[config.mk]
export PLATFORM = asap7
export DESIGN_NAME = smc_unit_arbiter
export DESIGN_NICKNAME = d
export VERILOG_FILES = /design/src/rtl/smc_unit_arbiter.sv
export SDC_FILE = /design/constraint.sdc
export NUM_CORES = 1
export LEC_CHECK = 0
export BUFFER_PORTS_ARGS = -buffer_cell BUFx2_ASAP7_75t_R
export CORE_UTILIZATION = 50
export CORNER = TC
export DETAILED_ROUTE_END_ITERATION = 8
export HOLD_SLACK_MARGIN = 3.0
export PLACE_DENSITY = 0.9
export SYNTH_ARGS = -nofsm -noshare
export SYNTH_HDL_FRONTEND = slang
export SYNTH_SLANG_ARGS = --single-unit
export TNS_END_PERCENT = 10
[constraint.sdc]
# times in ps, capacitances in fF
create_clock -name clk -period 810 [get_ports clk]
set_input_delay 40.5 -clock clk [delete_from_list [all_inputs] [get_ports clk]]
set_output_delay 40.5 -clock clk [all_outputs]
set_load 2 [all_outputs]
[src/rtl/smc_unit_arbiter.sv]
// Round-robin arbiter that shares one pipelined smc_float unit between NUM_REQ requesters.
// A tag pipe matched to the unit latency routes each result back to the requester that issued it.
module smc_unit_arbiter #(
   parameter int NUM_REQ = 4,
   parameter int DATA_W  = 32,
   parameter int LATENCY = 6,
   parameter int TAG_W   = 2
) (
   input  logic                      clk,
   input  logic                      reset,
   input  logic [NUM_REQ-1:0]        req_i,
   input  logic [NUM_REQ*DATA_W-1:0] req_x_i,
   input  logic [NUM_REQ*DATA_W-1:0] req_y_i,
   output logic [NUM_REQ-1:0]        gnt_o,
   output logic [DATA_W-1:0]         unit_x_o,
   output logic [DATA_W-1:0]         unit_y_o,
   output logic                      unit_srdyi_o,
   input  logic [DATA_W-1:0]         unit_z_i,
   input  logic                      unit_srdyo_i,
   output logic [NUM_REQ-1:0]        rsp_valid_o,
   output logic [DATA_W-1:0]         rsp_z_o,
   output logic                      busy_o,
   output logic                      err_o
);

   logic [DATA_W-1:0]              x_q, x_d;
   logic [DATA_W-1:0]              y_q, y_d;
   logic                           srdyi_q, srdyi_d;
   logic [TAG_W-1:0]               issue_tag_q, issue_tag_d;
   logic [TAG_W-1:0]               rr_ptr_q, rr_ptr_d;
   logic [LATENCY-1:0]             tag_vld_q, tag_vld_d;
   logic [LATENCY-1:0][TAG_W-1:0]  tag_q, tag_d;
   logic [NUM_REQ-1:0]             rsp_valid_q, rsp_valid_d;
   logic [DATA_W-1:0]              rsp_z_q, rsp_z_d;
   logic                           err_q, err_d;

   logic                           win_vld;
   logic [TAG_W-1:0]               win_idx;
   logic [TAG_W:0]                 scan_sum;
   logic                           tail_vld;
   logic [TAG_W-1:0]               tail_tag;

   // Scan from rr_ptr upward with wrap; iterating from the far end lets the nearest requester win.
   // NOTE: every combinational output gets a default before any branch, so no latch can be inferred.
   always_comb begin
      win_vld  = 1'b0;
      win_idx  = '0;
      scan_sum = '0;
      for (int i = NUM_REQ - 1; i >= 0; i--) begin
         scan_sum = {1'b0, rr_ptr_q} + (TAG_W + 1)'(i);
         if (scan_sum >= (TAG_W + 1)'(NUM_REQ)) begin
            scan_sum = scan_sum - (TAG_W + 1)'(NUM_REQ);
         end
         if (req_i[scan_sum[TAG_W-1:0]]) begin
            win_vld = 1'b1;
            win_idx = scan_sum[TAG_W-1:0];
         end
      end
   end

   always_comb begin
      gnt_o = '0;
      if (win_vld && !reset) begin
         gnt_o[win_idx] = 1'b1;
      end
   end

   assign tail_vld = tag_vld_q[LATENCY-1];
   assign tail_tag = tag_q[LATENCY-1];

   always_comb begin
      x_d         = x_q;
      y_d         = y_q;
      srdyi_d     = win_vld;
      issue_tag_d = issue_tag_q;
      rr_ptr_d    = rr_ptr_q;
      if (win_vld) begin
         x_d         = req_x_i[int'(win_idx) * DATA_W +: DATA_W];
         y_d         = req_y_i[int'(win_idx) * DATA_W +: DATA_W];
         issue_tag_d = win_idx;
         rr_ptr_d    = (win_idx == TAG_W'(NUM_REQ - 1)) ? '0 : win_idx + TAG_W'(1);
      end

      // Stage 0 loads while unit_srdyi_o is high, so the tail is valid exactly when srdyo is due.
      tag_vld_d[0] = srdyi_q;
      tag_d[0]     = issue_tag_q;
      for (int s = 1; s < LATENCY; s++) begin
         tag_vld_d[s] = tag_vld_q[s-1];
         tag_d[s]     = tag_q[s-1];
      end

      rsp_valid_d = '0;
      rsp_z_d     = rsp_z_q;
      if (unit_srdyo_i && tail_vld) begin
         rsp_z_d               = unit_z_i;
         rsp_valid_d[tail_tag] = 1'b1;
      end
      err_d = err_q | (unit_srdyo_i ^ tail_vld);
   end

   // NOTE: sequential state uses non-blocking assignments so every flop samples pre-edge values.
   always_ff @(posedge clk) begin
      if (reset) begin
         x_q         <= '0;
         y_q         <= '0;
         srdyi_q     <= 1'b0;
         issue_tag_q <= '0;
         rr_ptr_q    <= '0;
         tag_vld_q   <= '0;
         rsp_valid_q <= '0;
         rsp_z_q     <= '0;
         err_q       <= 1'b0;
      end else begin
         x_q         <= x_d;
         y_q         <= y_d;
         srdyi_q     <= srdyi_d;
         issue_tag_q <= issue_tag_d;
         rr_ptr_q    <= rr_ptr_d;
         tag_vld_q   <= tag_vld_d;
         rsp_valid_q <= rsp_valid_d;
         rsp_z_q     <= rsp_z_d;
         err_q       <= err_d;
      end
   end

   // NOTE: tag payloads are only read when their valid bit is set, so they carry no reset.
   always_ff @(posedge clk) begin
      tag_q <= tag_d;
   end

   assign unit_x_o     = x_q;
   assign unit_y_o     = y_q;
   assign unit_srdyi_o = srdyi_q;
   assign rsp_valid_o  = rsp_valid_q;
   assign rsp_z_o      = rsp_z_q;
   assign err_o        = err_q;
   assign busy_o       = srdyi_q | (|tag_vld_q) | (|rsp_valid_q);

endmodule

[asap7_excerpts/config.mk]
# Excerpt of asap7/config.mk
# A value set with ?= is a default, which the design's own settings replace.
export DONT_USE_CELLS          = *x1p*_ASAP7* *xp*_ASAP7*
export DONT_USE_CELLS          += SDF* ICG*
export IO_PLACER_H             ?= M4
export IO_PLACER_V             ?= M5
export PLACE_DENSITY ?= 0.60
export MIN_ROUTING_LAYER       ?= M2
export MIN_CLK_ROUTING_LAYER   ?= M4
export MAX_ROUTING_LAYER       ?= M7
[asap7_excerpts/tech.lef]
# Excerpt of asap7/lef/asap7_tech_1x_201209.lef
LAYER M2
  TYPE ROUTING ;
  DIRECTION HORIZONTAL ;
  WIDTH 0.018 ;
  PITCH 0.045 0.036 ;
END M2
LAYER M3
  TYPE ROUTING ;
  DIRECTION VERTICAL ;
  PITCH 0.036 ;
  WIDTH 0.018 ;
END M3
LAYER M4
  TYPE ROUTING ;
  DIRECTION HORIZONTAL ;
  PITCH 0.048 ;
  WIDTH 0.024 ;
END M4
LAYER M5
  TYPE ROUTING ;
  DIRECTION VERTICAL ;
  PITCH 0.048 ;
  WIDTH 0.024 ;
END M5
LAYER M6
  TYPE ROUTING ;
  DIRECTION HORIZONTAL ;
  PITCH 0.064 ;
  WIDTH 0.032 ;
END M6
LAYER M7
  TYPE ROUTING ;
  DIRECTION VERTICAL ;
  PITCH 0.064 ;
  WIDTH 0.032 ;
  TYPE ROUTING ;
  DIRECTION VERTICAL ;
END M7
# Excerpt of asap7/lef/asap7sc7p5t_28_R_1x_220121a.lef
SITE asap7sc7p5t
  CLASS CORE ;
  SIZE 0.054 BY 0.270 ;
END asap7sc7p5t
[asap7_excerpts/setRC.tcl]
# Excerpt of asap7/setRC.tcl
# Resistance in kohm and capacitance in fF, per um of wire. Final timing uses extracted values instead.
set_layer_rc -layer M2 -resistance 4.62311E-02 -capacitance 1.84542E-01
set_layer_rc -layer M3 -resistance 3.63251E-02 -capacitance 1.53955E-01
set_layer_rc -layer M4 -resistance 2.03083E-02 -capacitance 1.89434E-01
set_layer_rc -layer M5 -resistance 1.93005E-02 -capacitance 1.71593E-01
set_layer_rc -layer M6 -resistance 1.18619E-02 -capacitance 1.76146E-01
set_layer_rc -layer M7 -resistance 1.25311E-02 -capacitance 1.47030E-01
set_wire_rc -signal -resistance 3.23151E-02 -capacitance 1.73323E-01
set_wire_rc -clock -resistance 5.13971E-02 -capacitance 1.44549E-01
[asap7_excerpts/cells.lib]
/* Parts of the Liberty data used for synthesis and timing (excerpt, values as in the source).
   Cells: for some kinds of gate, the type with the most total area after synthesis (run 1). It also
   covers part of the worst setup path after layout (run 1). Some of that path's arcs have their
   delay table, with only the index points near the path's slews and loads. Where several tables fit
   an arc's edges, the slowest sets its delay; tables that set no delay on this path are left out.
   All files have the units and conditions of the first. Everything else is left out. */
/* asap7/lib/NLDM/asap7sc7p5t_AO_RVT_TT_nldm_211120.lib.gz */
library (asap7sc7p5t_AO_RVT_TT_nldm_211120) {
  delay_model : table_lookup;
  capacitive_load_unit (1,ff);
  leakage_power_unit : "1pW";
  time_unit : "1ps";
  voltage_unit : "1V";
  nom_temperature : 25;
  nom_voltage : 0.7;
  operating_conditions (PVT_0P7V_25C) {
    process : 1;
    temperature : 25;
    voltage : 0.7;
  }
  cell (AO221x1_ASAP7_75t_R) {
    area : 0.1458;
    leakage_power () {
      value : 116.07;
    }
    pin (Y) {
      direction : output;
      function : "(A1 * A2) + (B1 * B2) + (C)";
    }
    pin (A1) {
      direction : input;
      capacitance : 0.47191;
    }
    pin (A2) {
      direction : input;
      capacitance : 0.437606;
    }
    pin (B1) {
      direction : input;
      capacitance : 0.517836;
    }
    pin (B2) {
      direction : input;
      capacitance : 0.484954;
    }
    pin (C) {
      direction : input;
      capacitance : 0.481658;
    }
  }
}
/* asap7/lib/NLDM/asap7sc7p5t_INVBUF_RVT_TT_nldm_220122.lib.gz */
library (asap7sc7p5t_INVBUF_RVT_TT_nldm_211120) {
  lu_table_template (delay_template_7x7_x1) {
    variable_1 : input_net_transition;
    variable_2 : total_output_net_capacitance;
  }
  cell (BUFx2_ASAP7_75t_R) {
    area : 0.0729;
    pin (Y) {
      direction : output;
      function : "A";
      timing () {
        related_pin : "A";
        timing_sense : positive_unate;
        timing_type : combinational;
        cell_rise (delay_template_7x7_x1) {
          index_1 ("10, 20, 40");
          index_2 ("1.44, 2.88, 5.76");
          values ( \
            "18.9382, 22.2233, 28.3809", \
            "22.2077, 25.515, 31.5351", \
            "27.6291, 31.04, 37.1229" \
          );
        }
      }
    }
    pin (A) {
      direction : input;
      capacitance : 0.534279;
    }
  }
}
/* asap7/lib/NLDM/asap7sc7p5t_OA_RVT_TT_nldm_211120.lib.gz */
library (asap7sc7p5t_OA_RVT_TT_nldm_211120) {
  lu_table_template (delay_template_7x7_x1) {
    variable_1 : input_net_transition;
    variable_2 : total_output_net_capacitance;
  }
  cell (OA211x2_ASAP7_75t_R) {
    area : 0.11664;
    pin (Y) {
      direction : output;
      function : "(A1 * B * C) + (A2 * B * C)";
      timing () {
        related_pin : "B";
        timing_sense : positive_unate;
        timing_type : combinational;
        when : "(A1 * !A2 * C)";
        cell_rise (delay_template_7x7_x1) {
          index_1 ("20, 40");
          index_2 ("23.04, 46.08, 92.16");
          values ( \
            "76.9886, 122.632, 213.629", \
            "81.6918, 127.335, 218.341" \
          );
        }
      }
    }
    pin (A1) {
      direction : input;
      capacitance : 0.488092;
    }
    pin (A2) {
      direction : input;
      capacitance : 0.516908;
    }
    pin (B) {
      direction : input;
      capacitance : 0.393812;
    }
    pin (C) {
      direction : input;
      capacitance : 0.404454;
    }
  }
  cell (OA21x2_ASAP7_75t_R) {
    area : 0.10206;
    leakage_power () {
      value : 177.822;
    }
    pin (Y) {
      direction : output;
      function : "(A1 * B) + (A2 * B)";
      timing () {
        related_pin : "A2";
        timing_sense : positive_unate;
        timing_type : combinational;
        cell_rise (delay_template_7x7_x1) {
          index_1 ("160, 320");
          index_2 ("2.88, 5.76");
          values ( \
            "50.9958, 57.5729", \
            "63.6629, 70.8794" \
          );
        }
      }
    }
    pin (A1) {
      direction : input;
      capacitance : 0.554684;
    }
    pin (A2) {
      direction : input;
      capacitance : 0.584891;
    }
    pin (B) {
      direction : input;
      capacitance : 0.572654;
    }
  }
}
/* asap7/lib/NLDM/asap7sc7p5t_SEQ_RVT_TT_nldm_220123.lib */
library (asap7sc7p5t_SEQ_RVT_TT_nldm_220123) {
  lu_table_template (delay_template_7x7) {
    variable_1 : input_net_transition;
    variable_2 : total_output_net_capacitance;
  }
  cell (DFFHQNx1_ASAP7_75t_R) {
    area : 0.2916;
    leakage_power () {
      value : 229.737;
    }
    pin (QN) {
      direction : output;
      function : "IQN";
      timing () {
        related_pin : "CLK";
        timing_sense : non_unate;
        timing_type : rising_edge;
        cell_fall (delay_template_7x7) {
          index_1 ("10, 20");
          index_2 ("2.88, 5.76, 11.52");
          values ( \
            "60.6831, 73.1098, 93.7363", \
            "63.9543, 76.3841, 97.0178" \
          );
        }
      }
    }
    pin (CLK) {
      direction : input;
      capacitance : 0.474736;
    }
    pin (D) {
      direction : input;
      capacitance : 0.558822;
    }
    ff (IQN,IQNN) {
      clocked_on : "CLK";
      next_state : "!D";
    }
  }
}
/* asap7/lib/NLDM/asap7sc7p5t_SIMPLE_RVT_TT_nldm_211120.lib.gz */
library (asap7sc7p5t_SIMPLE_RVT_TT_nldm_211120) {
  lu_table_template (delay_template_7x7_x1) {
    variable_1 : input_net_transition;
    variable_2 : total_output_net_capacitance;
  }
  cell (AND3x1_ASAP7_75t_R) {
    area : 0.08748;
    pin (Y) {
      direction : output;
      function : "(A * B * C)";
      timing () {
        related_pin : "B";
        timing_sense : positive_unate;
        timing_type : combinational;
        cell_rise (delay_template_7x7_x1) {
          index_1 ("10, 20, 40");
          index_2 ("0.72, 1.44");
          values ( \
            "24.1001, 27.8392", \
            "26.3619, 30.0796", \
            "30.2558, 34.1009" \
          );
        }
      }
    }
    pin (A) {
      direction : input;
      capacitance : 0.589755;
    }
    pin (B) {
      direction : input;
      capacitance : 0.553015;
    }
    pin (C) {
      direction : input;
      capacitance : 0.55229;
    }
  }
  cell (NAND2x2_ASAP7_75t_R) {
    area : 0.1458;
    pin (Y) {
      direction : output;
      function : "(!A) + (!B)";
      timing () {
        related_pin : "A";
        timing_sense : negative_unate;
        timing_type : combinational;
        cell_rise (delay_template_7x7_x1) {
          index_1 ("40, 80");
          index_2 ("1.44, 2.88, 5.76");
          values ( \
            "21.1904, 25.2834, 32.0861", \
            "28.903, 34.6813, 43.8463" \
          );
        }
      }
    }
    pin (A) {
      direction : input;
      capacitance : 1.92205;
    }
    pin (B) {
      direction : input;
      capacitance : 2.03952;
    }
  }
}
# Word-level counts from Yosys, hierarchy flattened
# Index checks and enable logic that the tools add are counted.
# classes
n_reduce_logical,8
mux,26
n_addsub,8
bitwise,5
shift,2
order_cmp,12
eq_ne,1
# op_table
cell,count
$shiftx 128x8->32,2
$lt 2x3->1 const B,6
$mux 2,9
$mux 1,10
$ge 3x3->1 const B,3
$bmux 1 s2,4
$sub 2x1->2 const B,4
$add 2x2->3 const B,2
$reduce_or 6->1,1
$demux 1 s2,2
$ge 2x1->1 const B,2
$logic_and 1x1->1,4
$mux 4,1
$reduce_or 4->1,1
$add 2x1->3 const B,1
$ge 2x3->1 const B,1
$or 1x1->1,3
$add 2x1->2 const B,1
$eq 2x2->1 const B,1
$reduce_or 2->1,1
$logic_not 1->1,1
$not 1->1,1
$xor 1x1->1,1
# totals
register_bits,124
word_cells,77
in_bits,295
out_inout_bits,107

# Longest topological paths before layout
# Gate-level depths: netlist (run 1).
# logic_depth
ltp_word,14
depth_mapped,8
depth_no_buf,5

# Least setup slack after synthesis (run 1)
# No wires, ideal clock.
# synth_path
path_type,register to register
from,register rr_ptr_q[1]
to,"register y_q[11], in the netlist unit_y_o[11]"
t_arrival_ps,250.9
stages_incl_launch_ff,8
setup_slack_ps,541.7
required_time_ps,792.6
path_cell_list,DFFHQNx1 > INVx1 > NAND2x1 > BUFx2 > BUFx2 > OA211x2 > OA21x2 > OA21x2
# synth_between
elab_chain_len,10
elab_cells_between_ends,32
classes_between,7 x add/sub; 4 x order compare; 1 x shift; 20 x mux
# synth_rtl
item,line,rtl
"start, declared",30,"logic [TAG_W-1:0] rr_ptr_q, rr_ptr_d;"
"start signal, assigned",118,rr_ptr_q <= rr_ptr_d;
$add 2x2->3,50,"scan_sum = {1'b0, rr_ptr_q} + (TAG_W + 1)'(i);"
$ge 3x3->1 / $sub 2x1->2 (equally long branches),"51, 52",
$mux 2,51,if (scan_sum >= (TAG_W + 1)'(NUM_REQ)) begin
$bmux 1 s2,54,if (req_i[scan_sum[TAG_W-1:0]]) begin
$mux 1 (implied by the code),54,
$mux 2 (4 in a row),54,
$shiftx 128x8->32,79,y_d = req_y_i[int'(win_idx) * DATA_W +: DATA_W];
"end signal, assigned",115,y_q <= y_d;
"end, declared",27,"logic [DATA_W-1:0] y_q, y_d;"
# Several ways; a longest one is shown, not always the timed one. The select of a mux whose other input is x is not followed.
# A chain may end at the register's enable or synchronous reset.

# Final worst setup path (run 1)
# layout_path
from,register rr_ptr_q[0]
to,output gnt_o[1]
# layout_between
elab_chain_len,14
elab_cells_between_ends,38
classes_between,7 x add/sub; 6 x order compare; 23 x mux; 2 x reduce/logical
# layout_rtl
item,line,rtl
$add 2x2->3,50,
$ge 3x3->1 / $sub 2x1->2 (equally long branches),"51, 52",
$mux 2,51,
$bmux 1 s2,54,
$mux 1 (implied by the code),54,
$mux 2 (4 in a row),54,
$lt 2x3->1 (implied by the code) / $ge 2x1->1 (equally long branches),64,gnt_o[win_idx] = 1'b1;
$logic_and 1x1->1 (implied by the code),64,
$mux 1 (implied by the code),64,
$demux 1 s2,64,
$mux 4 (*),63,if (win_vld && !reset) begin
"end, declared",14,"output logic [NUM_REQ-1:0] gnt_o,"
# Mark *: on every way between the ends. The rest lies on a longest branch, timed or not. The select of a mux whose other input is x is not followed.

# Use of the excerpt's cells after synthesis (run 1)
# synth_cells_by_type
cell,count,total_area_um2
DFFHQNx1,124,36.158
OA21x2,196,20.004
OA211x2,165,19.246
AO221x1,63,9.185
BUFx2,69,5.030
AND3x1,11,0.962
NAND2x2,1,0.146
other types (18),227,16.096
all cells,856,106.828

# Cell delays on the worst setup path of the routed design (run 1)
# With extracted wires. A load is pins plus wire; the timer also models wire resistance, so a delay can differ from the table's value at that load.
# layout_launch
path_type,register to output
launch_clk_at_ps,83.2
# layout_arcs
cell,pins,edge_in_out,input_wire_delay_ps,input_slew_ps,output_load_fF,cell_delay_ps
DFFHQNx1,CLK to QN,rise to fall,0.0,16.9,8.33,84.0
NAND2x2,A to Y,fall to rise,1.0,73.1,1.85,29.1
OA211x2,B to Y,rise to rise,0.1,29.0,46.44,118.3
OA21x2,A2 to Y,rise to rise,18.3,231.1,4.20,59.6
AND3x1,B to Y,rise to rise,0.1,28.9,0.62,27.6
BUFx2,A to Y,rise to rise,0.0,16.2,2.85,24.0
# layout_capture
t_arrival_ps,445.8
required_time_ps,769.5
setup_slack_ps,323.7

==> reports/qor.txt, run 1 <==
==========================================================================================
Status ...................................................................... complete, no violations
Launching element of the worst setup path ...................................  rr_ptr_q[0]
Endpoints failing setup .....................................................            0
Wire length per cell after detailed routing .................................      2.51 um
M4 track demand over resource in global routing .............................        7.68%
Area contributors post-synth ................................................ DFFHQNx1_ASAP7_75t_R (34%), OA21x2_ASAP7_75t_R (19%), OA211x2_ASAP7_75t_R (18%)
Yosys cell types ............................................................           25
Number of remaining DRC errors ..............................................            0
Fill cells ..................................................................          911
Number of clock buffers inserted by TritonCTS ...............................           17
Number of instances resized during post-cts repair ..........................            0
Data arrival time at the worst-slack endpoint ...............................       446 ps
HP Class .................................................................... primary input to register
Global-route wire length before repair ......................................      5.07 mm
Share of the synthesized netlist area taken by xor and xnor gates ...........       0.300%
Post-synthesis average cell area ............................................    0.125 um2
Synth async-reset ratio .....................................................           0%
Wire length on M4 ...........................................................       652 um
Worst path required time ....................................................       770 ps
Max transition margin .......................................................        24.7%
Simple-Gate Fraction of Synth Area ..........................................        2.95%
DR WL M3 ....................................................................      1.62 mm
Pwr Density .................................................................  4640 nW/um2
Adder-cell share of the synthesized area ....................................           0%
Crit. End Element ...........................................................  output port
Overall routing resource usage ..............................................        14.2%
Launch instance of the worst register-to-register path ......................  rr_ptr_q[0]
Sum of negative setup slack .................................................         0 ps
Area fraction in compound gates after synthesis .............................        49.6%
Vias in the first global route ..............................................         9963
Cell area after placement ...................................................      131 um2
Number of hold violations in the final report ...............................            0
Post-DP HPWL ................................................................      2.32 mm
Number of nets in the final layout ..........................................         1632
Wire length the detailed router placed on M2 ................................      1.07 mm
Hold path start ............................................................. req_y_i[103]
Top flip-flop cell by instance count after synthesis ........................ DFFHQNx1_ASAP7_75t_R
Die X-Extent ................................................................      16.6 um
Total Die Area ..............................................................      276 um2
Largest vdd supply drop .....................................................    0.00169 V
Dominant combinational cell family by area after synthesis .................. compound AO/OA/AOI/OAI gates
Most instantiated cells after synthesis ..................................... OA21x2_ASAP7_75t_R (196), OA211x2_ASAP7_75t_R (165), INVx1_ASAP7_75t_R (125), DFFHQNx1_ASAP7_75t_R (124), BUFx2_ASAP7_75t_R (69)
Area Overhead vs Synth ......................................................        39.8%
Maximum clock frequency .....................................................     2060 MHz
Proportion of synthesized chip area in sequential cells .....................        33.8%
Initial standard-cell utilization of the core ...............................        51.2%
Core Area ...................................................................      209 um2
Row count ...................................................................           53
Length of the first detailed-routing pass in iterations .....................            4
Max Cap Violations ..........................................................            0
Clock edge transition at the registers on the reported setup and hold paths .        17 ps
Fraction of final layout cells with drive strength greater than 1 ...........        71.9%
Cell taking the most area after synthesis ................................... DFFHQNx1_ASAP7_75t_R
Element type at the critical path start .....................................     register
Maximum buffer depth of the clock tree ......................................            2
Cell leakage power ..........................................................       138 nW
Routed WL ...................................................................      3.65 mm
Net count after synthesis ...................................................         1151
Post-placement cell count ...................................................         1268
Quantity of I/O buffers inserted on ports ...................................          401
Diode insertion count for antenna repair ....................................            0
GR peak layer ...............................................................           M2
Post-Syn Area ...............................................................      107 um2
Worst-skew pair later-pin latency ...........................................        84 ps
Post-route cell area ........................................................      149 um2
M2 track utilization from global routing ....................................        29.0%
H-tree depth ................................................................            4
Area taken by multi-input logic gates .......................................     56.5 um2
Largest fanout on the critical path .........................................           65
Share of Yosys cell area claimed by the top area cell type ..................        33.8%
Final Non-Filler Cells ......................................................         1456
RSZ-0062 raised after global routing ........................................        false
Number of nets with antenna violations after routing ........................            0
Gate count after technology mapping .........................................          856
Clock period minus final worst setup slack ..................................       486 ps
DRC marker count from the first detailed-route iteration ....................          429
Pin count of the biggest net entering global routing ........................           67
DIE HEIGHT ..................................................................      16.6 um
Flip-flop and latch count after synthesis ...................................          124
Clock Tree Root ............................................................. BUFx4_ASAP7_75t_R
Total grt overflow ..........................................................            0
Global placer's final weighted congestion ...................................        0.578
Period utilization ..........................................................        60.0%
Final setup skew ............................................................      5.21 ps
Worst slew pin tran .........................................................       241 ps
Number of clock sinks .......................................................          124
Clock tree from TritonCTS ...................................................        built
DR vias/cell ................................................................         7.75
Crit path kind .............................................................. register to output port
Area used by sequential logic in the layout .................................     36.2 um2
Number of ports placed on the die boundary ..................................          402
Yosys synthesis warning count ...............................................            1
Most common cell in the netlist ............................................. OA21x2_ASAP7_75t_R
Number of vias after detailed routing .......................................        11300
Number of slew-limit violations in the final report .........................            0
Grt M3 use ..................................................................        26.1%
==========================================================================================
[report_power, final]
group          total, W  internal [W]  switching (W)
registers      0.000223      0.000216     0.00000776
clock network  0.000220      0.000123      0.0000972
logic          0.000250      0.000137       0.000113
total          0.000694      0.000476       0.000218
[cells in the final DEF, fill, tap and decap left out]
master,n
AND3x1_ASAP7_75t_R,11
BUFx24_ASAP7_75t_R,2
CKINVDCx5p33_ASAP7_75t_R,2
AND5x1_ASAP7_75t_R,1
BUFx2_ASAP7_75t_R,557
NAND2x2_ASAP7_75t_R,1
INVx1_ASAP7_75t_R,124
AND2x2_ASAP7_75t_R,6
NAND2x1_ASAP7_75t_R,4
AO22x2_ASAP7_75t_R,1
AOI221x1_ASAP7_75t_R,1
INVx2_ASAP7_75t_R,1
AO21x1_ASAP7_75t_R,38
BUFx10_ASAP7_75t_R,16
OA31x2_ASAP7_75t_R,2
BUFx4_ASAP7_75t_R,1
AO32x1_ASAP7_75t_R,2
CKINVDCx8_ASAP7_75t_R,2
OA211x2_ASAP7_75t_R,165
DFFHQNx1_ASAP7_75t_R,124
NOR2x1_ASAP7_75t_R,7
XNOR2x2_ASAP7_75t_R,2
INVx5_ASAP7_75t_R,2
OA21x2_ASAP7_75t_R,196
INVx3_ASAP7_75t_R,1
OAI21x1_ASAP7_75t_R,2
AO221x1_ASAP7_75t_R,63
INVx6_ASAP7_75t_R,2
CKINVDCx6p67_ASAP7_75t_R,2
BUFx3_ASAP7_75t_R,6
INVx8_ASAP7_75t_R,2
AND4x1_ASAP7_75t_R,2
NOR2x2_ASAP7_75t_R,1
OR2x2_ASAP7_75t_R,1
[per-layer routing]
metal | vias to the layer above | part of all wire (%)
M7 | - | 0.027
M6 | 2 | 0.027
M5 | 4 | 8.3
M4 | 295 | 18
M3 | 1282 | 44
M2 | 5594 | 29
M1 | 4103 | -
[kinds of logic (layout without fill, tap and decap cells)]
family	Yosys count	after routing
AOI/OAI and AO/OA	470	470
xor gates and xnor gates	2	2
buffers and inverters	226	720
DFF	124	124
and+or+nand+nor	34	34
[sequential cells by signal, summed over array words and instances, names as in the netlist]
register      flops
tag_vld_q         6
rsp_valid_o       4
unit_x_o         32
tail_tag          2
err_o             1
tag_d            10
issue_tag_q       2
rr_ptr_q          2
rsp_z_o          32
unit_srdyi_o      1
unit_y_o         32
[area by class of cell]
type | instances | area share [%]
multi-input combinational | 506 | 37.8
timing repair buffer | 563 | 27.5
sequential | 124 | 24.2
inverter | 125 | 3.67
clock buffer | 19 | 2.84
tap | 106 | 2.07
clock inverter | 13 | 1.86
[critical path, stage by stage, from the launching register on]
cell,delay (ps)
DFFHQNx1_ASAP7_75t_R,84
NAND2x2_ASAP7_75t_R,29
OA211x2_ASAP7_75t_R,118
OA21x2_ASAP7_75t_R,60
AND3x1_ASAP7_75t_R,28
BUFx2_ASAP7_75t_R,24
[what timing repair did]
action | CTS | global route
hold buffers | 94 | 62
endpoints found under the hold margin | 80 | 59
setup buffers | 0 | 0
[worst paths after layout]
| path | endpoint | slack, ps | cells past startpoint |
|---|---|---|---|
| setup / recovery | gnt_o[1] | 324 | 5 |
| hold / removal | unit_y_o[7] | 7 | 3 |
| setup reg to reg | unit_x_o[15] | 394 | 6 |
| hold reg to reg | tag_d[6] | 38 | 1 |
[metrics by stage]
stage	hold slack [ps]	utilization (%)	power [W]	worst slack (ps)
floorplan	42.4	-	0.000416	542
finish	6.84	71.6	0.000694	324
global route	2.68	71.6	0.000710	307
global placement	42.7	62.8	0.000458	375
detailed placement	42.7	62.8	0.000460	369
CTS	3.02	69.4	0.000686	335
Note: power is estimated with default switching activity, not from simulation.
==> inputs of run 2 (changes only) <==
--- a/config.mk
+++ b/config.mk
@@ -6,11 +6,11 @@
 export NUM_CORES = 1
 export LEC_CHECK = 0
 export BUFFER_PORTS_ARGS = -buffer_cell BUFx2_ASAP7_75t_R
-export CORE_UTILIZATION = 50
+export CORE_UTILIZATION = 44
 export CORNER = TC
 export DETAILED_ROUTE_END_ITERATION = 8
 export HOLD_SLACK_MARGIN = 3.0
-export PLACE_DENSITY = 0.9
+export PLACE_DENSITY = 0.84
 export SYNTH_ARGS = -nofsm -noshare
 export SYNTH_HDL_FRONTEND = slang
 export SYNTH_SLANG_ARGS = --single-unit
==> constraint.sdc (replaced) <==
# times in ps, capacitances in fF
create_clock -name clk -period 439 [get_ports clk]
set_input_delay 21.95 -clock clk [delete_from_list [all_inputs] [get_ports clk]]
set_output_delay 21.95 -clock clk [all_outputs]
set_load 2 [all_outputs]
==> run 2 against run 1 <==
Against the previous run:
- critical path depth did not move
- utilization fell by 2.6 points
- setup slack got worse by 280 ps
- first-iteration DRC count fell by 18%
==> reports/qor.txt, run 2 (synthesis gave the netlist of run 1 again) <==
==========================================================================================
Status ...................................................................... complete, no violations
Number of cells traversed by the worst register-to-register path ............            8   +2
Global-route wire length before repair ......................................      5.70 mm   +12%
Final setup skew ............................................................      6.57 ps   +1.36 ps
Area used by sequential logic in the layout .................................     36.2 um2   unchanged
Max Cap Violations ..........................................................            0   unchanged
Global placer's final weighted congestion ...................................        0.584   +1.1%
Pwr Density .................................................................  8210 nW/um2   +77%
RSZ-0062 raised after global routing ........................................        false
Core Area ...................................................................      239 um2   +15%
Diode insertion count for antenna repair ....................................            0   unchanged
Maximum buffer depth of the clock tree ......................................            2   unchanged
Crit path kind .............................................................. register to output port
Number of vias after detailed routing .......................................        12300   +8.7%
Terminus of the critical flop-to-flop path ..................................  unit_x_o[6]
Number of instances resized during post-cts repair ..........................            0   unchanged
Worst Setup Slack post-DPL ..................................................      99.3 ps   -269 ps
Number of clock sinks .......................................................          124   unchanged
Length of the first detailed-routing pass in iterations .....................            4   unchanged
Pwr Total ...................................................................    0.00136 W   +95%
Initial standard-cell utilization of the core ...............................        44.6%   -6.6 points
Element type at the critical path start .....................................     register
H-tree depth ................................................................            4   unchanged
HP Class .................................................................... primary input to register
Cell leakage power ..........................................................       158 nW   +15%
Max transition margin .......................................................        31.2%   +6.5 points
DIE HEIGHT ..................................................................      17.6 um   +5.8%
Die X-Extent ................................................................      17.6 um   +5.8%
Wire length the detailed router placed on M2 ................................      1.15 mm   +7.2%
Largest fanout on the critical path .........................................           32   -51%
Number of nets in the final layout ..........................................         1841   +13%
Wire length per cell after detailed routing .................................      2.43 um   -2.9%
Data arrival time at the worst-slack endpoint ...............................       375 ps   -71 ps
Crit path depth .............................................................            5   unchanged
Launch instance of the worst register-to-register path ......................  rr_ptr_q[1]
Clock period minus final worst setup slack ..................................       397 ps
DR vias/cell ................................................................         7.33   -5.4%
Area taken by multi-input logic gates .......................................     56.6 um2   +0.21%
Routed WL ...................................................................      4.07 mm   +12%
Fraction of final layout cells with drive strength greater than 1 ...........        75.7%   +3.8 points
Worst path required time ....................................................       417 ps   -352 ps
Termination of the worst setup path .........................................     gnt_o[2]
DR WL M3 ....................................................................      1.93 mm   +19%
Number of slew-limit violations in the final report .........................            0   unchanged
Highest-delay cell along the critical path .................................. OA211x2_ASAP7_75t_R
Crit. End Element ...........................................................  output port
Sum of negative setup slack .................................................         0 ps   unchanged
Worst slew pin tran .........................................................       220 ps   -20.7 ps
Period utilization ..........................................................        90.4%
Launching element of the worst setup path ...................................  rr_ptr_q[1]
Wire length on M4 ...........................................................       745 um   +14%
Clock tree from TritonCTS ...................................................        built
Number of clock buffers inserted by TritonCTS ...............................           17   unchanged
Largest vdd supply drop .....................................................    0.00303 V   +79%
Ordered list of cells on the worst path ..................................... INVx1, AO21x1, OA211x2, AND2x2, BUFx2
Total Die Area ..............................................................      309 um2   +12%
Buffer count from post-CTS setup fixing .....................................            0   unchanged
Number of nets with antenna violations after routing ........................            0   unchanged
Pin count of the biggest net entering global routing ........................           66   -1.5%
Number of ports placed on the die boundary ..................................          402   unchanged
Number of hold violations in the final report ...............................            0   unchanged
Area Overhead vs Synth ......................................................        54.5%
Kind of cell adding the most delay to the critical path ..................... compound AO/OA/AOI/OAI gates
Clock edge transition at the registers on the reported setup and hold paths .        16 ps   about the same
Fill cells ..................................................................         1056   +16%
Most frequent standard cell in the layout excluding fill and tap cells ...... BUFx2_ASAP7_75t_R
Quantity of I/O buffers inserted on ports ...................................          401   unchanged
Number of remaining DRC errors ..............................................            0   unchanged
Overall routing resource usage ..............................................        14.5%   +0.35 points
DRC marker count from the first detailed-route iteration ....................          353   -18%
Post-DP HPWL ................................................................      2.40 mm   +3.5%
Worst-skew pair later-pin latency ...........................................        87 ps   +3 ps
Row count ...................................................................           57   +7.5%
Biggest cell delay along the critical path ..................................        81 ps   -38 ps
Maximum clock frequency .....................................................     2520 MHz
Commonest non-fill, non-tap cells in the layout ............................. BUFx2_ASAP7_75t_R (754), OA21x2_ASAP7_75t_R (196), OA211x2_ASAP7_75t_R (166)
Slack of the worst reg-to-reg path ..........................................        73 ps   -321 ps
Total grt overflow ..........................................................            0   unchanged
Vias in the first global route ..............................................        11300   +13%
Total buffers and inverters traversed by the critical path ..................            2   +1
Setup slack after layout ....................................................      42.3 ps   -281 ps
Endpoints failing setup .....................................................            0   unchanged
Clock Tree Root ............................................................. BUFx4_ASAP7_75t_R
==========================================================================================
==> run 2: worst min-delay path by stage <==
stage                   end  cells past startpoint          from
6_report         rsp_z_o[2]                      4   unit_z_i[2]
3_5_place_dp    tail_tag[1]                      1     tag_d[11]
3_3_place_gp      tag_d[11]                      1      tag_d[9]
2_1_floorplan    rsp_z_o[0]                      1   unit_z_i[0]
5_1_grt          rsp_z_o[2]                      4   unit_z_i[2]
4_1_cts        unit_y_o[16]                      3  req_y_i[112]
==> run 2: routing by layer <==
metal	global-route usage [%]	part of all wire [%]
M2	29.4	28
M3	29.4	47
M4	7.63	18
M5	4.90	6.1
M7	0	0
M6	0	0
==> run 2: what timing repair did <==
item	CTS	global route
setup endpoints to repair	0	1
hold endpoints to repair	102	27
hold buffers	265	88
==> run 2: tightest hold or removal path, delay by kind of cell <==
kind | cells | cell delay [ps]
buf+inv | 3 | 51
compound gates | 1 | 30
==> run 2: layout make-up <==
class	instances	area share, %
Inverter	125	3.32
Sequential cell	124	21.9
Tap cell	114	2.01
Timing Repair Buffer	771	34.4
Clock inverter	13	1.45
Clock buffer	19	2.57
Multi-Input combinational cell	507	34.3
==> run 2: per-stage QoR <==
| stage | hold slack (ps) | area [um2] | util [%] | cells |
|---|---|---|---|---|
| after global placement | 42.8 | 133 | 55.4 | 1287 |
| after floorplan | 41.4 | 107 | - | 856 |
| after CTS | -17.2 | 159 | 66.2 | 1584 |
| final | 4.78 | 165 | 69.0 | 1673 |
| after detailed placement | 42.7 | 133 | 55.4 | 1287 |
| after global routing | 0.303 | 165 | 69.0 | 1673 |
==> run 2: report_power, final <==
group | leakage [nW] | total [W] | internal, W | switching, W
clock network | 8.58 | 0.000409 | 0.000227 | 0.000182
logic | 122 | 0.000534 | 0.000301 | 0.000233
registers | 27.8 | 0.000412 | 0.000398 | 0.0000144
total | 158 | 0.00136 | 0.000925 | 0.000430
